`src/rtl/ras_stack_pkg.sv`:
```
// ras_stack_pkg
//   Shared types and sizing for the fetch-predictor return address stack.
//   RAS_ENTRIES must be a power of two so that index arithmetic wraps
//   naturally in LOG_RAS_ENTRIES bits.
package ras_stack_pkg;

  localparam int RAS_ENTRIES     = 16;
  localparam int LOG_RAS_ENTRIES = $clog2(RAS_ENTRIES);

  typedef logic [37:0]                PC38_t;
  typedef logic [LOG_RAS_ENTRIES-1:0] RAS_idx_t;
  typedef logic [LOG_RAS_ENTRIES:0]   RAS_cnt_t;

  // Checkpoint captured into a BCB entry and handed back on restore.
  typedef struct packed {
    RAS_idx_t ras_index;
    RAS_cnt_t ras_count;
  } ras_ckpt_t;

  localparam PC38_t    INIT_PC38    = '0;
  localparam RAS_cnt_t RAS_FULL_CNT = RAS_cnt_t'(RAS_ENTRIES);
  localparam RAS_cnt_t RAS_CNT_ONE  = RAS_cnt_t'(1);
  localparam RAS_idx_t RAS_IDX_ONE  = RAS_idx_t'(1);

endpackage

```
`src/rtl/ras_stack_if.sv`:
```
// ras_stack_if
//   Predictor <-> return-address-stack signal bundle.
//   master : fetch-predict stage (drives push/pop/restore, reads top of stack)
//   slave  : ras_stack
//   Signals:
//     push_valid/push_pc38    link action and its return address
//     pop_valid               return action
//     ret_valid/ret_pc38      stack non-empty / current top entry
//     ras_index/ras_count     checkpoint exported for BCB capture
//     restore_*               checkpoint returned on mispredict
interface ras_stack_if;
  import ras_stack_pkg::*;

  logic     push_valid;
  PC38_t    push_pc38;
  logic     pop_valid;
  logic     ret_valid;
  PC38_t    ret_pc38;
  RAS_idx_t ras_index;
  RAS_cnt_t ras_count;
  logic     restore_valid;
  RAS_idx_t restore_ras_index;
  RAS_cnt_t restore_ras_count;

  modport master (
    output push_valid, push_pc38, pop_valid,
           restore_valid, restore_ras_index, restore_ras_count,
    input  ret_valid, ret_pc38, ras_index, ras_count
  );

  modport slave (
    input  push_valid, push_pc38, pop_valid,
           restore_valid, restore_ras_index, restore_ras_count,
    output ret_valid, ret_pc38, ras_index, ras_count
  );

endinterface

```
`src/rtl/ras_stack.sv`:
```
// ras_stack
//   16-entry return address stack for the fetch predictor.
//   Ports:
//     CLK           clock
//     RST           synchronous active-high reset
//     ras           ras_stack_if.slave (push/pop/restore in, top/checkpoint out)
//     overflow_cnt  [7:0] saturating overflow/underflow event counter,
//                   present only when RAS_OVERFLOW_CNT_EN is defined
//   Outputs are straight reads of state flops; updates appear the cycle
//   after the event. Per-cycle priority: restore > push+pop > push > pop.
module ras_stack
  import ras_stack_pkg::*;
(
  input logic        CLK,
  input logic        RST,
  ras_stack_if.slave ras
`ifdef RAS_OVERFLOW_CNT_EN
  ,
  output logic [7:0] overflow_cnt
`endif
);

  PC38_t    ras_mem [RAS_ENTRIES];
  RAS_idx_t ras_index_q;
  RAS_cnt_t ras_count_q;

  logic     empty;
  logic     full;
  RAS_idx_t idx_inc;

  assign empty   = (ras_count_q == '0);
  assign full    = (ras_count_q == RAS_FULL_CNT);
  assign idx_inc = ras_index_q + RAS_IDX_ONE;

  assign ras.ret_valid = !empty;
  assign ras.ret_pc38  = ras_mem[ras_index_q];
  assign ras.ras_index = ras_index_q;
  assign ras.ras_count = ras_count_q;

  // Pop never clears entries: a later restore may legitimately re-expose
  // them during branch recovery.
  always_ff @(posedge CLK) begin
    if (RST) begin
      ras_index_q <= '0;
      ras_count_q <= '0;
      for (int i = 0; i < RAS_ENTRIES; i++) ras_mem[i] <= INIT_PC38;
    end else if (ras.restore_valid) begin
      ras_index_q <= ras.restore_ras_index;
      ras_count_q <= (ras.restore_ras_count > RAS_FULL_CNT) ? RAS_FULL_CNT
                                                            : ras.restore_ras_count;
    end else if (ras.push_valid && ras.pop_valid && !empty) begin
      // Return-and-link: replace top in place.
      ras_mem[ras_index_q] <= ras.push_pc38;
    end else if (ras.push_valid) begin
      // When full the wrapped index lands on the oldest entry.
      ras_index_q      <= idx_inc;
      ras_mem[idx_inc] <= ras.push_pc38;
      if (!full) ras_count_q <= ras_count_q + RAS_CNT_ONE;
    end else if (ras.pop_valid && !empty) begin
      ras_index_q <= ras_index_q - RAS_IDX_ONE;
      ras_count_q <= ras_count_q - RAS_CNT_ONE;
    end
  end

`ifdef RAS_OVERFLOW_CNT_EN
  logic ovf_event;

  assign ovf_event = !ras.restore_valid &&
                     ((ras.push_valid && !ras.pop_valid && full) ||
                      (ras.pop_valid && !ras.push_valid && empty));

  always_ff @(posedge CLK) begin
    if (RST) begin
      overflow_cnt <= '0;
    end else if (ovf_event && (overflow_cnt != 8'hFF)) begin
      overflow_cnt <= overflow_cnt + 8'd1;
    end
  end
`endif

endmodule

```
`src/flat_wrapper.sv`:
```
// flat-port wrapper written by rule: the top's interface ports become plain ports
module ras_stack_flat import ras_stack_pkg::*;
  (CLK, RST, ras_push_valid, ras_push_pc38, ras_pop_valid, ras_restore_valid, ras_restore_ras_index, ras_restore_ras_count, ras_ret_valid, ras_ret_pc38, ras_ras_index, ras_ras_count);
  ras_stack_if ras_i ();
  input logic CLK;
  input logic RST;
  input wire logic [$bits(ras_i.push_valid)-1:0] ras_push_valid;
  input wire logic [$bits(ras_i.push_pc38)-1:0] ras_push_pc38;
  input wire logic [$bits(ras_i.pop_valid)-1:0] ras_pop_valid;
  input wire logic [$bits(ras_i.restore_valid)-1:0] ras_restore_valid;
  input wire logic [$bits(ras_i.restore_ras_index)-1:0] ras_restore_ras_index;
  input wire logic [$bits(ras_i.restore_ras_count)-1:0] ras_restore_ras_count;
  output wire logic [$bits(ras_i.ret_valid)-1:0] ras_ret_valid;
  output wire logic [$bits(ras_i.ret_pc38)-1:0] ras_ret_pc38;
  output wire logic [$bits(ras_i.ras_index)-1:0] ras_ras_index;
  output wire logic [$bits(ras_i.ras_count)-1:0] ras_ras_count;
  assign ras_i.push_valid = ras_push_valid;
  assign ras_i.push_pc38 = ras_push_pc38;
  assign ras_i.pop_valid = ras_pop_valid;
  assign ras_i.restore_valid = ras_restore_valid;
  assign ras_i.restore_ras_index = ras_restore_ras_index;
  assign ras_i.restore_ras_count = ras_restore_ras_count;
  assign ras_ret_valid = ras_i.ret_valid;
  assign ras_ret_pc38 = ras_i.ret_pc38;
  assign ras_ras_index = ras_i.ras_index;
  assign ras_ras_count = ras_i.ras_count;
  ras_stack u_core (.CLK(CLK), .RST(RST), .ras(ras_i));
endmodule
```
`config.mk`:
```
export PLATFORM = asap7
export DESIGN_NAME = ras_stack_flat
export DESIGN_NICKNAME = d
export VERILOG_FILES = /design/src/rtl/ras_stack_pkg.sv /design/src/rtl/ras_stack_if.sv /design/src/rtl/ras_stack.sv /design/src/flat_wrapper.sv
export SDC_FILE = /design/constraint.sdc
export NUM_CORES = 1
export LEC_CHECK = 0
export ABC_AREA = 1
export BUFFER_PORTS_ARGS = -buffer_cell BUFx2_ASAP7_75t_R
export CAP_MARGIN = 25
export CORE_AREA = 0.5 0.5 33.3 33.5
export CORNER = WC
export CTS_CLUSTER_SIZE = 12
export DETAILED_ROUTE_END_ITERATION = 10
export DIE_AREA = 0 0 33.8 34
export PLACE_DENSITY = 0.64
export SYNTH_ARGS = -nofsm -noshare
export SYNTH_HDL_FRONTEND = slang
export SYNTH_SLANG_ARGS = --single-unit
```
`constraint.sdc`:
```
# times in ps, capacitances in fF
create_clock -name CLK -period 698 [get_ports CLK]
set_input_delay 104.7 -clock CLK [delete_from_list [all_inputs] [get_ports CLK]]
set_output_delay 104.7 -clock CLK [all_outputs]
set_load 2 [all_outputs]
```
`asap7_excerpts/config.mk`:
```
# Some lines of asap7/config.mk
# A value set with ?= is a default, which the design's own settings replace.
export DONT_USE_CELLS          = *x1p*_ASAP7* *xp*_ASAP7*
export DONT_USE_CELLS          += SDF* ICG*
export IO_PLACER_H             ?= M4
export IO_PLACER_V             ?= M5
export PLACE_DENSITY ?= 0.60
export MIN_ROUTING_LAYER       ?= M2
export MIN_CLK_ROUTING_LAYER   ?= M4
export MAX_ROUTING_LAYER       ?= M7
```
`asap7_excerpts/tech.lef`:
```
# Some lines of asap7/lef/asap7_tech_1x_201209.lef
LAYER M1
  TYPE ROUTING ;
  DIRECTION VERTICAL ;
  PITCH 0.036 ;
  WIDTH 0.018 ;
END M1
LAYER M2
  TYPE ROUTING ;
  DIRECTION HORIZONTAL ;
  WIDTH 0.018 ;
  PITCH 0.045 0.036 ;
END M2
LAYER M3
  TYPE ROUTING ;
  DIRECTION VERTICAL ;
  PITCH 0.036 ;
  WIDTH 0.018 ;
END M3
LAYER M4
  TYPE ROUTING ;
  DIRECTION HORIZONTAL ;
  PITCH 0.048 ;
  WIDTH 0.024 ;
END M4
LAYER M5
  TYPE ROUTING ;
  DIRECTION VERTICAL ;
  PITCH 0.048 ;
  WIDTH 0.024 ;
END M5
LAYER M6
  TYPE ROUTING ;
  DIRECTION HORIZONTAL ;
  PITCH 0.064 ;
  WIDTH 0.032 ;
END M6
LAYER M7
  TYPE ROUTING ;
  DIRECTION VERTICAL ;
  PITCH 0.064 ;
  WIDTH 0.032 ;
  TYPE ROUTING ;
  DIRECTION VERTICAL ;
END M7
# Some lines of asap7/lef/asap7sc7p5t_28_R_1x_220121a.lef
SITE asap7sc7p5t
  CLASS CORE ;
  SIZE 0.054 BY 0.270 ;
END asap7sc7p5t
```
`asap7_excerpts/setRC.tcl`:
```
# Some lines of asap7/setRC.tcl
# kohm/um and fF/um, for estimates until the routed wires are extracted.
set_layer_rc -layer M2 -resistance 4.62311E-02 -capacitance 1.84542E-01
set_layer_rc -layer M3 -resistance 3.63251E-02 -capacitance 1.53955E-01
set_layer_rc -layer M4 -resistance 2.03083E-02 -capacitance 1.89434E-01
set_layer_rc -layer M5 -resistance 1.93005E-02 -capacitance 1.71593E-01
set_layer_rc -layer M6 -resistance 1.18619E-02 -capacitance 1.76146E-01
set_layer_rc -layer M7 -resistance 1.25311E-02 -capacitance 1.47030E-01
set_wire_rc -signal -resistance 3.23151E-02 -capacitance 1.73323E-01
set_wire_rc -clock -resistance 5.13971E-02 -capacitance 1.44549E-01
```
`asap7_excerpts/cells.lib`:
```
/* Parts of the Liberty data used for synthesis and timing (excerpt, values as in the source).
   Cells: for some kinds of gate, the type with the most total area after synthesis (run 1). Some
   cells of the worst setup path after layout (run 1) are included. Some of that path's arcs have
   their delay table, in full. Further tables are examples, with their first few index points only.
   Units and nominal conditions, the same in each file, are given once. Everything else is left out.
   */
/* asap7/lib/NLDM/asap7sc7p5t_AO_RVT_SS_nldm_211120.lib.gz */
library (asap7sc7p5t_AO_RVT_SS_nldm_211120) {
  delay_model : table_lookup;
  capacitive_load_unit (1,ff);
  leakage_power_unit : "1pW";
  time_unit : "1ps";
  voltage_unit : "1V";
  input_threshold_pct_fall : 50;
  input_threshold_pct_rise : 50;
  nom_temperature : 100;
  nom_voltage : 0.63;
  output_threshold_pct_fall : 50;
  output_threshold_pct_rise : 50;
  slew_lower_threshold_pct_fall : 10;
  slew_lower_threshold_pct_rise : 10;
  slew_upper_threshold_pct_fall : 90;
  slew_upper_threshold_pct_rise : 90;
  operating_conditions (PVT_0P63V_100C) {
    process : 1;
    temperature : 100;
    voltage : 0.63;
  }
  cell (AO21x1_ASAP7_75t_R) {
    area : 0.08748;
    leakage_power () {
      value : 1595.57;
    }
    pin (Y) {
      direction : output;
      function : "(A1 * A2) + (B)";
    }
    pin (A1) {
      direction : input;
      capacitance : 0.514506;
    }
    pin (A2) {
      direction : input;
      capacitance : 0.528252;
    }
    pin (B) {
      direction : input;
      capacitance : 0.529141;
    }
  }
}
/* asap7/lib/NLDM/asap7sc7p5t_INVBUF_RVT_SS_nldm_220122.lib.gz */
library (asap7sc7p5t_INVBUF_RVT_SS_nldm_211120) {
  lu_table_template (delay_template_7x7_x1) {
    variable_1 : input_net_transition;
    variable_2 : total_output_net_capacitance;
  }
  cell (BUFx6f_ASAP7_75t_R) {
    area : 0.1458;
    pin (Y) {
      direction : output;
      function : "A";
      timing () {
        related_pin : "A";
        timing_sense : positive_unate;
        timing_type : combinational;
        cell_fall (delay_template_7x7_x1) {
          index_1 ("5, 10, 20, 40, 80, 160, 320");
          index_2 ("2.88, 5.76, 11.52, 23.04, 46.08, 92.16, 184.32");
          values ( \
            "23.4347, 26.8166, 32.4494, 42.4492, 61.4884, 99.0754, 174.014", \
            "25.3251, 28.6431, 34.2268, 44.2316, 63.2571, 100.827, 175.808", \
            "28.8082, 32.1925, 37.8381, 47.8333, 66.8814, 104.484, 179.415", \
            "35.6888, 39.0962, 44.7122, 54.6717, 73.7153, 111.175, 186.126", \
            "45.8207, 49.4843, 55.4354, 65.6246, 84.6795, 122.125, 197.015", \
            "59.1864, 63.2342, 69.599, 80.1976, 99.4632, 136.81, 211.456", \
            "76.2117, 80.7925, 87.8708, 99.0524, 118.571, 156.154, 230.7" \
          );
        }
      }
    }
    pin (A) {
      direction : input;
      capacitance : 1.11924;
    }
  }
}
/* asap7/lib/NLDM/asap7sc7p5t_OA_RVT_SS_nldm_211120.lib.gz */
library (asap7sc7p5t_OA_RVT_SS_nldm_211120) {
  cell (OAI21x1_ASAP7_75t_R) {
    area : 0.11664;
    leakage_power () {
      value : 1909.21;
    }
    pin (Y) {
      direction : output;
      function : "(!A1 * !A2) + (!B)";
    }
    pin (A1) {
      direction : input;
      capacitance : 1.02824;
    }
    pin (A2) {
      direction : input;
      capacitance : 0.874367;
    }
    pin (B) {
      direction : input;
      capacitance : 1.16756;
    }
  }
}
/* asap7/lib/NLDM/asap7sc7p5t_SEQ_RVT_SS_nldm_220123.lib */
library (asap7sc7p5t_SEQ_RVT_SS_nldm_220123) {
  power_lut_template (passive_power_template_7x1) {
    variable_1 : input_transition_time;
  }
  cell (DFFHQNx1_ASAP7_75t_R) {
    area : 0.2916;
    leakage_power () {
      value : 3148.24;
    }
    pin (QN) {
      direction : output;
      function : "IQN";
    }
    pin (CLK) {
      direction : input;
      capacitance : 0.446638;
      internal_power () {
        when : "(!D * !QN)";
        fall_power (passive_power_template_7x1) {
          index_1 ("5, 10, 20");
          values ( \
            "0.451302, 0.449199, 0.445102" \
          );
        }
      }
    }
    pin (D) {
      direction : input;
      capacitance : 0.524726;
    }
    ff (IQN,IQNN) {
      clocked_on : "CLK";
      next_state : "!D";
    }
  }
}
/* asap7/lib/NLDM/asap7sc7p5t_SIMPLE_RVT_SS_nldm_211120.lib.gz */
library (asap7sc7p5t_SIMPLE_RVT_SS_nldm_211120) {
  lu_table_template (delay_template_7x7_x1) {
    variable_1 : input_net_transition;
    variable_2 : total_output_net_capacitance;
  }
  cell (AND3x1_ASAP7_75t_R) {
    area : 0.08748;
    pin (Y) {
      direction : output;
      function : "(A * B * C)";
      timing () {
        related_pin : "A";
        timing_sense : positive_unate;
        timing_type : combinational;
        cell_rise (delay_template_7x7_x1) {
          index_1 ("5, 10, 20, 40, 80, 160, 320");
          index_2 ("0.72, 1.44, 2.88, 5.76, 11.52, 23.04, 46.08");
          values ( \
            "32.363, 38.2503, 48.4639, 67.4339, 104.471, 178.087, 325.214", \
            "33.5846, 39.4372, 49.68, 68.6199, 105.639, 179.299, 326.463", \
            "36.3848, 42.2546, 52.4902, 71.4648, 108.483, 182.143, 329.266", \
            "42.2451, 48.0964, 58.3239, 77.2968, 114.34, 188.013, 335.146", \
            "51.2541, 57.2655, 67.7861, 86.8712, 123.962, 197.656, 344.785", \
            "64.2065, 70.3738, 81.1003, 100.238, 137.65, 211.459, 358.514", \
            "83.2078, 89.9313, 100.73, 120.083, 157.588, 231.931, 379.383" \
          );
        }
      }
    }
    pin (A) {
      direction : input;
      capacitance : 0.548668;
    }
    pin (B) {
      direction : input;
      capacitance : 0.511133;
    }
    pin (C) {
      direction : input;
      capacitance : 0.510343;
    }
  }
  cell (NAND3x1_ASAP7_75t_R) {
    area : 0.16038;
    leakage_power () {
      value : 1108.92;
    }
    pin (Y) {
      direction : output;
      function : "(!A) + (!B) + (!C)";
    }
    pin (A) {
      direction : input;
      capacitance : 1.2053;
    }
    pin (B) {
      direction : input;
      capacitance : 1.17111;
    }
    pin (C) {
      direction : input;
      capacitance : 1.11928;
    }
  }
  cell (NOR2x1_ASAP7_75t_R) {
    area : 0.08748;
    pin (Y) {
      direction : output;
      function : "(!A * !B)";
      timing () {
        related_pin : "B";
        timing_sense : negative_unate;
        timing_type : combinational;
        cell_fall (delay_template_7x7_x1) {
          index_1 ("5, 10, 20, 40, 80, 160, 320");
          index_2 ("0.72, 1.44, 2.88, 5.76, 11.52, 23.04, 46.08");
          values ( \
            "10.1934, 13.9223, 20.9734, 34.9962, 62.8774, 118.555, 229.875", \
            "11.8605, 15.5936, 22.746, 36.7519, 64.6009, 120.45, 231.687", \
            "15.4593, 19.281, 26.4083, 40.5106, 68.3756, 124.102, 235.211", \
            "20.5977, 25.8017, 33.9297, 48.0459, 75.9674, 131.651, 242.712", \
            "27.8939, 35.2207, 46.3748, 63.4005, 91.3216, 146.939, 257.706", \
            "38.4387, 48.4326, 64.1508, 87.6635, 122.453, 178.686, 287.481", \
            "53.7454, 67.3051, 89.0294, 120.683, 169.392, 239.551, 352.34" \
          );
        }
      }
    }
    pin (A) {
      direction : input;
      capacitance : 0.940205;
    }
    pin (B) {
      direction : input;
      capacitance : 0.955654;
    }
  }
}
```
# Word level (Yosys, flattened, before mapping)
# Memory sizes are Yosys's and may differ from the RTL's. A register that Yosys moved wholly into a read port is not among the register bits.
# Index checks and enable logic that the tools add are counted.
dict set report classes {
  n_reduce_logical 10
  order_cmp 1
  n_mux 29
  addsub 4
  n_eq_ne 3
}
# op count
set ops {}
lappend ops {{$mux W38} 2}
lappend ops {{$reduce_or A38 Y1} 2}
lappend ops {{$mux W4} 8}
lappend ops {{$mux W5} 6}
lappend ops {{$mux W1} 13}
lappend ops {{$add A5 B1 Y5 const B} 1}
lappend ops {{$eq A5 B5 Y1 const B} 1}
lappend ops {{$gt A5 B5 Y1 const B} 1}
lappend ops {{$logic_not A5 Y1} 1}
lappend ops {{$sub A5 B1 Y5 const B} 1}
lappend ops {{$add A4 B1 Y4 const B} 1}
lappend ops {{$sub A4 B1 Y4 const B} 1}
lappend ops {{$logic_and A1 B1 Y1} 3}
lappend ops {{$ne A3 B3 Y1 const B} 1}
lappend ops {{$reduce_and A3 Y1} 1}
lappend ops {{$reduce_bool A3 Y1} 1}
lappend ops {{$ne A2 B2 Y1 const B} 1}
lappend ops {{$reduce_and A2 Y1} 1}
lappend ops {{$logic_not A1 Y1} 1}
dict set report word_totals {
  regBits 9
  ramBits 608
  mem_count 1
  inputBits 52
}
# memory depth width read_ports rd_ports_with_merged_regs write_ports line
set memory_table {}
lappend memory_table {u_core.ras_mem 16 38 1 1 16 ras_stack.sv:23} ;# PC38_t ras_mem [RAS_ENTRIES];

# Longest topological paths before layout
# Gate-level depths: netlist (run 1).
dict set report logic_depth {
  depth_word 10
  mapped_depth 14
}

# Worst setup path after synthesis (run 1)
# Ideal clock, no wire load.
dict set report synth_timing {
  path_type {register to register}
  start {reg u_core.ras_count_q[0], in the netlist u_core.ras.ras_count[0]}
  end {mem u_core.ras_mem[3][17] in the netlist's numbering}
  path_stages_with_launch 12
  setup_slack_ps 110.5
  arrival_ps 557.5
  period_less_slack_ps 587.5
  setup_time_ps 29.9
  n_path_buf 2
  required_ps 668.1
  path_cell_list {DFFHQNx1 > NAND2x2 > NOR2x2 > AOI21x1 > NOR3x1 > NOR2x1 > NAND2x2 > INVx3 > BUFx6f > BUFx2 > NAND3x1 > OAI21x1}
}
# element line
set synth_lines {}
lappend synth_lines {{from (decl)} ras_stack.sv:25} ;# RAS_cnt_t ras_count_q;
lappend synth_lines {{from (signal assigned)} ras_stack.sv:49} ;# ras_count_q <= (ras.restore_ras_count > RAS_FULL_CNT) ? RAS_FULL_CNT
lappend synth_lines {{from (signal assigned)} ras_stack.sv:58} ;# if (!full) ras_count_q <= ras_count_q + RAS_CNT_ONE;
lappend synth_lines {{from (signal assigned)} ras_stack.sv:61} ;# ras_count_q <= ras_count_q - RAS_CNT_ONE;
lappend synth_lines {{to (decl)} ras_stack.sv:23}

# The excerpt's cells in the synthesized netlist (run 1)
# cell_type count area_um2
set synth_cells_by_type {}
lappend synth_cells_by_type {DFFHQNx1 621 181.084}
lappend synth_cells_by_type {NAND3x1 608 97.511}
lappend synth_cells_by_type {OAI21x1 642 74.883}
lappend synth_cells_by_type {AO21x1 464 40.591}
lappend synth_cells_by_type {NOR2x1 76 6.648}
lappend synth_cells_by_type {AND3x1 68 5.949}
lappend synth_cells_by_type {BUFx6f 25 3.645}
lappend synth_cells_by_type {{other types (25)} 758 70.217}
lappend synth_cells_by_type {{all cells} 3262 480.528}

# Worst setup path after layout (run 1), arc by arc
# With extracted wires. A load is pins plus wire; the timer also models wire resistance, so a delay can differ from the table's value at that load.
dict set report layout_path_start {
  path_type {register to output}
  launch_clk_at_ps 155.2
}
# cell_type arc edges wire_delay_in_ps input_transition_ps fanout load_fF arc_delay_ps
set layout_arcs {}
lappend layout_arcs {DFFHQNx3 {CLK -> QN} {rise -> fall} 0.0 19.2 1 2.21 110.8}
lappend layout_arcs {BUFx12f {A -> Y} {fall -> fall} 0.2 48.4 6 18.05 43.9}
lappend layout_arcs {INVx13 {A -> Y} {fall -> rise} 1.1 26.7 5 16.18 18.6}
lappend layout_arcs {BUFx12f {A -> Y} {rise -> rise} 5.6 33.3 7 14.35 34.4}
lappend layout_arcs {BUFx6f {A -> Y} {rise -> rise} 0.5 27.1 3 2.31 27.6}
lappend layout_arcs {AO21x1 {A1 -> Y} {rise -> rise} 0.2 12.2 1 0.73 26.3}
lappend layout_arcs {AO21x1 {B -> Y} {rise -> rise} 0.1 17.9 1 0.71 24.2}
lappend layout_arcs {AND3x1 {A -> Y} {rise -> rise} 0.1 17.8 1 1.36 40.9}
lappend layout_arcs {NOR2x1 {B -> Y} {rise -> fall} 0.2 30.5 1 0.95 19.5}
lappend layout_arcs {AO22x2 {B2 -> Y} {fall -> fall} 0.1 56.0 1 3.56 59.9}
lappend layout_arcs {BUFx6f {A -> Y} {fall -> fall} 1.4 30.6 1 2.21 31.6}
dict set report layout_capture {
  arrival_ps 602.6
  required_ps 593.3
  setup_slack_ps -9.3
}

==> out/metrics.yaml, run 1 <==
seqCellArea_um2: 181
drive_above_1_share_pct: 14.7
place_congestion: 0.552
synth-seq-area-share_pct: 37.7
ir_drop_mv: 2.87
fin_crit_ps: 707
fmax_mhz: 1410
postSynthCellCount: 3262
use_m4_pct: 2.46
fin_worst_hold_slack_ps: 11.7
p_leak_nw: 6460
core_mm2: 0.00108
cp-start-kind: "flip-flop"
hold_viol: 0
maxCapViolations: 0
path_max_fanout: 7
end_kind: "output port"
drc: 0
synth.cell_area_um2: 481
grt_use_m2_pct: 30.5
drt-m2-wl_mm: 4.68
finalCritPeriodShare_pct: 101
drtIter0Drc: 552
wl_per_cell_um: 3.54
fin_skew_ps: 19.5
ys_warn_count: 1
worst_pin_slew_ps: 238
cpPeakStageDelay_ps: 111
cts.clk_slew.worst_paths_ps: 19
powerDensity_mw_per_mm2: 4180
relSlewSlack_pct: 25.5
wl_m4_mm: 1.37
ys_ff_latch: 621
fp.dieW_um: 33.8
clk_latency_ps: 156
initial_core_util_pct: 44.6
dieArea_mm2: 0.00115
worstPathArrival_ps: 603
setup_tns_ps: -36.9
syn_nets: 3316
diodes: 0
rows: 122
nNetsFinal: 3297
worst_slack_ps: -9.29
dr.pass1.iters: 7
h-tree-depth: 2
maxSlewViolCount: 0
use_m3_pct: 26.8
via_per_inst: 9.30
worstSetupPathType: "reg -> out"
ctsLongestPathBuffers: 3
hold_path_class: "in -> reg"
place_inst: 3424
numPortBuffers: 99
die_y_um: 34
rsz0062_at_grt: "yes"
cts_buffers: 57
fin_util_pct: 47.8
status: "finished with violations"
grt_max_degree: 89
multi_input_area_um2: 265
critical_path.top_delay_family: "buffers and inverters"
cp_cell_sequence: "BUFx12f -> INVx13 -> BUFx12f -> BUFx6f -> AO21x1 -> AO21x1 -> AND3x1 -> NOR2x1 -> AO22x2 -> BUFx6f"
track_usage_pct: 12.8
cp_data_required_time_ps: 593
num-fill-cells: 4912
clock-root-buffer: "BUFx8"
dp_hpwl_mm: 6.99
yosysUniqueCellTypes: 32
syn2layout_area_growth_pct: 7.33
grt_overflow_total: 0
wirelength_mm: 12.6
drtAntennaViolNets: 0
setup_violations: 10
vias: 33100
violations: "negative setup slack"
final_cell_count_no_fill: 3561
grt_pass1_wl_mm: 18.2
io_pins: 100
synth_area_per_cell_um2: 0.147
grt_pass1_vias: 29800
routed-wl-m3_mm: 6.30
cts.sinks: 621
cts_tree: "done"
critPathBufInv: 5
crit_slowest_cell: "DFFHQNx3"
grt-busiest-layer: "M2"
==> placed cells by master, fill, tap and decap left out, types with 7 or more instances in the layout <==
| cell | count |
|---|---|
| OAI21x1 | 642 |
| DFFHQNx1 | 617 |
| NAND3x1 | 608 |
| AO21x1 | 464 |
| AOI21x1 | 163 |
| BUFx2 | 139 |
| OR3x1 | 76 |
| NOR2x1 | 76 |
| AND3x1 | 67 |
| BUFx6f | 67 |
| BUFx16f | 63 |
| BUFx3 | 56 |
| NAND2x1 | 27 |
| AO22x2 | 26 |
| BUFx12f | 22 |
| OA21x2 | 17 |
| BUFx5 | 17 |
| INVx1 | 15 |
| BUFx8 | 13 |
| AO22x1 | 12 |
| XOR2x2 | 7 |
| BUFx10 | 7 |
==> registers in the layout, indices dropped and copies added (netlist names), named ones only <==
register	cells
u_core.ras.ras_count	5
u_core.ras.ras_index	4
u_core.ras_mem	608
==> synth_stat cells (all sizes together) <==
master | instances | area [um2]
AOI21 | 163 | 19.0
AOI22 | 5 | 0.729
AND3 | 69 | 6.05
NOR2 | 78 | 6.94
AO21 | 464 | 40.6
OAI21 | 642 | 74.9
NAND3 | 608 | 97.5
BUF | 405 | 33.4
OR3 | 76 | 6.65
XOR2 | 7 | 1.12
FA | 2 | 0.408
OA21 | 17 | 1.74
NAND2 | 30 | 2.80
AND2 | 7 | 0.671
AOI211 | 1 | 0.175
AO22 | 38 | 4.99
XNOR2 | 1 | 0.160
NOR3 | 1 | 0.160
OAI22 | 1 | 0.146
DFFHQN | 621 | 181
INV | 26 | 1.33
==> path summary, 6_finish.rpt <==
| check | startpoint | end | slack, ps | depth (start not counted) |
|---|---|---|---|---|
| max reg2reg | u_core.ras.ras_count[1] | u_core.ras_mem[5][25] | 41 | 11 |
| min reg2reg | u_core.ras_mem[11][21] | u_core.ras_mem[11][21] | 75 | 1 |
| min | ras_restore_ras_count[1] | u_core.ras.ras_count[1] | 12 | 4 |
| max | flip-flop | ras_ret_pc38[0] | -9 | 10 |
==> stage by stage <==
| step | cell area (um2) | power (mW) | setup WS, ps |
|---|---|---|---|
| after floorplan | 481 | 1.28 | 111 |
| after global placement | 481 | 1.35 | 49.7 |
| after detailed placement | 481 | 1.35 | 43.0 |
| after CTS | 513 | 2.14 | -11.5 |
| after global routing | 516 | 2.21 | -30.5 |
| final | 516 | 2.16 | -9.29 |
==> cells by family after synthesis <==
| family | share of synthesized area [%] |
|---|---|
| AOI/OAI and AO/OA | 29.6 |
| and+or+nand+nor | 25.1 |
| DFF | 37.7 |
| buffers and inverters | 7.22 |
| xor gates and xnor gates | 0.267 |
| adders and majority gates | 0.0850 |
==> where the power goes <==
part / switching, mW / internal, mW
clock network: 0.315 / 0.447
logic: 0.318 / 0.199
registers: 0.0124 / 0.859
==> metal layers <==
layer,part of all wire (%),up-vias
M3,50,2293
M2,37,19200
M7,0,-
M6,0.055,0
M1,-,11500
M5,2.0,2
M4,11,206
==> timing repair <==
item | in CTS | in global routing
hold buffers | 7 | 1
pin swaps | 20 | 14
cloned | 28 | 8
hold endpoints to repair | 10 | 1
setup buffers | 21 | 1
endpoints found under the setup margin | 38 | 38
resized for setup | 184 | 36
==> final cells by class <==
| cell class | count | share of cell area, % |
|---|---|---|
| clock buffers | 70 | 3.66 |
| clock inverters | 1 | 0.0735 |
| inverters | 26 | 0.373 |
| multi-input cells | 2210 | 51.4 |
| flip-flops and latches | 621 | 35.1 |
| well taps | 306 | 1.73 |
| repair buffers | 324 | 7.57 |
| repair inverters | 3 | 0.0565 |
==> worst register-to-register path, stage delays in order, from the launching register on <==
cell and delay (ps):
DFFHQNx1 106, NAND2x1 47, NOR2x2 33, AOI21x1 36, BUFx3 55, NOR3x1 34
NOR2x1 47, NAND2x2 51, INVx11 65, BUFx6f 89, NAND3x1 38, OAI21x1 18
Note: power is estimated with default switching activity, not from simulation.
==> inputs of run 2 (changes only) <==
ABC_AREA = default   (was 1)
CORE_AREA = 0.5 0.5 32.7 32.9   (was 0.5 0.5 33.3 33.5)
DIE_AREA = 0 0 33.2 33.4   (was 0 0 33.8 34)
==> run 2 against run 1 <==
Against the previous run: the run ends with max-slew violations, negative setup slack unresolved; clock power is essentially flat; final area shrank 5.4%; via count grew 12%; synthesized area shrank 3.5%; maximum frequency shrank 0.77%; power shrank 6.8%; critical endpoint is now ras_ret_pc38[7]; largest cell class unchanged; largest power group unchanged.
==> out/metrics.yaml, run 2 <==
clk_latency_ps: 151  # -5 ps
worst_slack_ps: -14.8  # -5.48 ps
dp_hpwl_mm: 7.23  # +3.5%
seqCellArea_um2: 181  # about the same
cpPeakStageDelay_ps: 118  # +8 ps
crit_slowest_cell: "DFFHQNx3"
timing.rr.end: "u_core.ras_mem[9][28]"
synth.cell_area_um2: 464  # -3.5%
grt_overflow_total: 0  # unchanged
h-tree-depth: 2  # unchanged
ys_warn_count: 1  # unchanged
status: "finished with violations"
syn_nets: 3879  # +17%
dieArea_mm2: 0.00111  # -3.5%
vias: 37200  # +12%
cp_cell_sequence: "BUFx12f -> BUFx12f -> BUFx12f -> BUFx12f -> OA211x2 -> OR3x1 -> AND3x1 -> AO21x1 -> BUFx3"
clock-root-buffer: "BUFx8"
cts_buffers: 57  # unchanged
cts.sinks: 621  # unchanged
nNetsFinal: 3783  # +15%
hp-start: "ras_restore_ras_count[2]"
path_max_fanout: 6  # -1
final_common_cell: "DFFHQNx1"
cp_common_cell: "BUFx12f"
ir_drop_mv: 1.90  # -34%
largest_register_ffs: 608  # unchanged
maxSlewViolCount: 6  # +6
worst_pin_slew_ps: 321  # +82.7 ps
numPortBuffers: 99  # unchanged
diodes: 0  # unchanged
yosysUniqueCellTypes: 36  # +13%
grt_pass1_vias: 30900  # +3.8%
synth_common_cells: "621 x DFFHQNx1, 548 x INVx1, 497 x AND4x1, 451 x AO21x1, 307 x BUFx2"
p_leak_nw: 6720  # +3.9%
yosysTopAreaCellShare_pct: 39.1  # +1.4 points
cp-start-kind: "flip-flop"
multi_input_area_um2: 220  # -17%
cp_data_required_time_ps: 593  # about the same
postSynthCellCount: 3825  # +17%
holdPathStages: 3  # -1
synth_area_per_cell_um2: 0.121  # -18%
yosysMostFrequentCell: "DFFHQNx1"
fin_worst_hold_slack_ps: 14.4  # +2.69 ps
holdPathEnd: "u_core.ras.ras_count[2]"
finalCritPeriodShare_pct: 102  # +0.79 points
core_mm2: 0.00103  # -4.2%
max_flop_register: "u_core.ras_mem"
fin_crit_ps: 713  # +5.48 ps
end_kind: "output port"
track_usage_pct: 14.1  # +1.3 points
ctsLongestPathBuffers: 3  # unchanged
grt_max_degree: 125  # +40%
relSlewSlack_pct: -0.344  # -26 points
powerDensity_mw_per_mm2: 4120  # -1.5%
io_pins: 100  # unchanged
drc: 0  # unchanged
async_reset_ff_share_pct: 0  # unchanged
synth.area.top_cells: "DFFHQNx1 39%, AND4x1 11%, AO21x1 8.5%"
syn2layout_area_growth_pct: 5.24
rrSetupSlack_ps: 104  # +64 ps
hold_viol: 0  # unchanged
drive_above_1_share_pct: 23.2  # +8.6 points
maxCapViolations: 0  # unchanged
grt_pass1_wl_mm: 19.2  # +5.7%
worstPathArrival_ps: 608  # +5 ps
wl_per_cell_um: 3.40  # -4.0%
hold_path_class: "in -> reg"
die_y_um: 33.4  # -1.8%
drtAntennaViolNets: 0  # unchanged
synth-seq-area-share_pct: 39.1  # +1.4 points
setup_violations: 29  # +19
place_ws_ps: 80.4  # +37.4 ps
dr.pass1.iters: 5  # -2
place_congestion: 0.559  # +1.4%
ys.flop_type: "DFFHQNx1"
ys_ff_latch: 621  # unchanged
cts.clk_slew.worst_paths_ps: 19  # about the same
worstSetupPathType: "reg -> out"
via_per_inst: 9.19  # -1.2%
synth.largest_area_cell: "DFFHQNx1"
drtIter0Drc: 1010  # +83%
layout_common_cells: "617 x DFFHQNx1, 544 x INVx1, 497 x AND4x1"
fin_skew_ps: 17.3  # -2.17 ps
cts_tree: "done"
fp.dieW_um: 33.2  # -1.8%
r2r-start: "u_core.ras.ras_count[0]"
rsz0062_at_grt: "yes"
num-fill-cells: 5176  # +5.4%
violations: "max-slew violations, negative setup slack"
fmax_mhz: 1400  # -0.77%
rr_worst_depth: 6  # -5
initial_core_util_pct: 44.9  # +0.33 points
rows: 119  # -2.5%
fin_util_pct: 47.3  # -0.59 points
wirelength_mm: 13.8  # +9.2%
[run 2: cell types whose count changed after synthesis, sizes merged, moves of 43 or more]
cell   change
INV      +527
OA211    +267
OR4      +140
AND4     +497
OR3       +43
OAI21    -526
NAND2    +261
AOI21    -159
AO21     +147
NAND3    -608
[run 2: kinds of logic after synthesis]
family / after synthesis / synth area share, %
buffers and inverters: 989 / 13.5
AND/OR/NAND/NOR: 1156 / 24.1
AO/OA/AOI/OAI: 1051 / 23.0
flip-flops: 621 / 39.1
XOR/XNOR: 6 / 0.208
adder cells (fa/ha/maj): 2 / 0.0881
[run 2: per-stage QoR]
stage / total power, mW / area, um2 / std cells / setup TNS, ps
finish: 2.01 / 488 / 4049 / -150
global route: 2.05 / 488 / 4049 / -776
CTS: 1.99 / 482 / 4027 / -158
detailed placement: 1.21 / 452 / 3905 / 0
floorplan: 1.15 / 464 / 3825 / 0
global placement: 1.21 / 452 / 3905 / 0
[run 2: per-layer routing]
metal | part of all wire, % | track usage, % | routed length, um
M2 | 37 | 35.4 | 5040
M3 | 47 | 27.8 | 6480
M4 | 14 | 3.26 | 1960
M5 | 2.1 | 2.10 | 283
M6 | 0.036 | 0 | 5
M7 | 0.015 | 0.0301 | 2
[run 2: worst max path at each step]
| stage | start | endpoint | cells after the start |
|---|---|---|---|
| 2_1_floorplan | flip-flop | ras_ret_pc38[11] | 8 |
| 3_3_place_gp | flip-flop | ras_ret_pc38[36] | 6 |
| 3_5_place_dp | flip-flop | ras_ret_pc38[15] | 7 |
| 4_1_cts | flip-flop | ras_ret_pc38[36] | 7 |
| 5_1_grt | flip-flop | ras_ret_pc38[7] | 9 |
| 6_report | flip-flop | ras_ret_pc38[7] | 9 |
[run 2: repair_timing]
| item | 4_1_cts | 5_1_grt |
|---|---|---|
| setup buffers | 18 | 5 |
| resized for setup | 167 | 62 |
| cloned | 23 | 17 |
| hold buffers | 0 | 0 |
| endpoints found under the setup margin | 38 | 38 |
| pin swaps | 17 | 14 |
[run 2: critical path: cells and delay by family (launching register included)]
| family | cells | cell delay, ps |
|---|---|---|
| AOI/OAI and AO/OA | 2 | 92 |
| buffers and inverters | 5 | 168 |
| DFF | 1 | 118 |
| and+or+nand+nor | 2 | 76 |
[run 2: power breakdown]
part | internal [mW] | switching, mW
Clock | 0.449 | 0.315
Sequential | 0.857 | 0.0102
Combinational | 0.174 | 0.197
[run 2: cell type report]
type / instances / share of cell area [%]
tap: 298 / 1.78
timing repair buffer: 281 / 7.03
inverter: 553 / 5.03
sequential: 621 / 37.1
clock buffer: 81 / 3.98
multi-input combinational: 2215 / 45.0
==> inputs of run 3 (changes only) <==
==> constraint.sdc (replaced) <==
# times in ps, capacitances in fF
create_clock -name CLK -period 698 [get_ports CLK]
set_input_delay 104.7 -clock CLK [delete_from_list [all_inputs] [get_ports CLK]]
set_output_delay 104.7 -clock CLK [all_outputs]
set_load 10 [all_outputs]
==> run 3 against run 2 <==
Against the previous run: the run ends with negative setup slack unresolved; combinational power rose by 19%; power rose by 4.5%; final area rose by 1.0%; clock skew rose by 0.78 ps; clock power rose by 2.6%; sequential cell count did not move; clock-buffer cell count rose by 1; die area did not move; routed wire length fell by 2.2%; critical path type unchanged; largest cell class unchanged.
==> out/metrics.yaml, run 3 (synthesis gave the netlist of run 2 again) <==
cts_tree: "done"
fin_worst_hold_slack_ps: 12.6  # -1.77 ps
rsz0062_at_grt: "yes"
fp.dieW_um: 33.2  # unchanged
fmax_mhz: 1390  # -1.1%
wl_m4_mm: 1.92  # -1.9%
hold_path_class: "in -> reg"
place_ws_ps: 71.0  # -9.37 ps
setup_violations: 38  # +31%
place_inst: 3906  # +0.026%
syn2layout_area_growth_pct: 6.29
dp_hpwl_mm: 7.10  # -1.8%
status: "finished with violations"
routed-wl-m3_mm: 6.37  # -1.6%
core_mm2: 0.00103  # unchanged
grt_max_degree: 114  # -8.8%
maxSlewViolCount: 0  # -6
h-tree-depth: 2  # unchanged
cts.clk_slew.worst_paths_ps: 19  # about the same
relSlewSlack_pct: 7.26  # +7.6 points
cp-start-kind: "flip-flop"
numPortBuffers: 99  # unchanged
largest_register_ffs: 608  # unchanged
clock-root-buffer: "BUFx8"
diodes: 0  # unchanged
wl_per_cell_um: 3.32  # -2.4%
vias: 36900  # -0.74%
drc: 0  # unchanged
cts_hold_buf: 0  # unchanged
grt_overflow_total: 0  # unchanged
cts.sinks: 621  # unchanged
cp_data_required_time_ps: 593  # about the same
max_flop_register: "u_core.ras_mem"
grt_pass1_wl_mm: 19.2  # -0.26%
layout_common_cells: "617 x DFFHQNx1, 544 x INVx1, 497 x AND4x1"
dr.pass1.iters: 6  # +1
fin_skew_ps: 18.1  # +0.779 ps
powerDensity_mw_per_mm2: 4260  # +3.5%
nNetsFinal: 3788  # +0.13%
drt-m2-wl_mm: 4.92  # -2.3%
track_usage_pct: 14.0  # -0.074 points
worstSetupPathType: "reg -> out"
clk_latency_ps: 154  # +3 ps
rows: 119  # unchanged
cts_buffers: 57  # unchanged
fin_crit_ps: 720  # +7.59 ps
end_kind: "output port"
violations: "negative setup slack"
via_per_inst: 9.10  # -0.91%
worst_slack_ps: -22.4  # -7.59 ps
drtIter0Drc: 974  # -3.6%
final_cell_count_no_fill: 4056  # +0.17%
initial_core_util_pct: 44.9  # unchanged
hold_viol: 0  # unchanged
ir_drop_mv: 2.22  # +17%
io_pins: 100  # unchanged
maxCapViolations: 0  # unchanged
finalCritPeriodShare_pct: 103  # +1.1 points
worstPathArrival_ps: 616  # +8 ps
setup_tns_ps: -519  # -369 ps
drtAntennaViolNets: 0  # unchanged
path_max_fanout: 33  # +27
final_common_cell: "DFFHQNx1"
dieArea_mm2: 0.00111  # unchanged
drive_above_1_share_pct: 23.5  # +0.22 points
p_leak_nw: 6860  # +2.1%
wirelength_mm: 13.5  # -2.2%
worst_pin_slew_ps: 297  # -24.3 ps
place_congestion: 0.556  # -0.59%
ctsLongestPathBuffers: 3  # unchanged
power_mw: 2.10  # +4.5%
die_y_um: 33.4  # unchanged
grt_pass1_vias: 31300  # +1.2%
-- run 3: cell types whose count changed in the layout (fill, tap and decap cells not counted), sizes merged --
| cell | before | now |
|---|---|---|
| CKINVDC | 0 | 1 |
| BUF | 362 | 368 |
-- run 3: cell type report --
cell class                      count  area [um2]
Clock buffer                       82        20.0
Inverter                          553        24.8
Timing Repair Buffer              286        38.1
Sequential cell                   621         181
Clock inverter                      1       0.146
Multi-Input combinational cell   2215         220
Tap cell                          298        8.69
Fill cell                        5127         540
-- run 3: per-layer routing --
layer / global-route usage (%) / share of wire (%)
M6: 0 / 0
M5: 1.84 / 1.8
M7: 0 / 0
M4: 3.66 / 14
M2: 34.8 / 37
M3: 27.9 / 47
-- run 3: worst paths after layout --
path                                          startpoint                      end  slack, ps  cells past startpoint
worst max-delay path                           flip-flop         ras_ret_pc38[29]        -22                      8
worst max register to register   u_core.ras.ras_count[0]   u_core.ras_mem[10][19]        112                      6
worst min register to register     u_core.ras_mem[8][14]    u_core.ras_mem[8][14]         96                      2
worst min-delay path            ras_restore_ras_count[0]  u_core.ras.ras_count[0]         13                      4
-- run 3: metrics by stage --
stage	utilization, %	cell area [um2]
final	47.7	493
after global routing	47.7	493
after CTS	47.6	492
after detailed placement	43.8	452
after global placement	43.8	452
after floorplan	-	464
-- run 3: what timing repair did --
item	4_1_cts	5_1_grt
pin swaps	18	16
endpoints found under the setup margin	38	38
cloned	49	2
resized for setup	324	14
setup buffers	16	0
hold endpoints to repair	0	0
-- run 3: report_power, final --
group          internal, mW  leakage [nW]  switching [mW]
Sequential            0.857          1570         0.00965
Clock                 0.466           426           0.319
Combinational         0.196          4870           0.246
Total                  1.52          6860           0.575
-- run 3: critical path, cell delays in order (launching register included) --
cell	delay, ps
DFFHQNx3	112
BUFx6f	41
BUFx12f	33
BUFx12f	41
OA211x2	60
OR3x1	46
AND3x1	27
AO21x1	39
BUFx6f	39
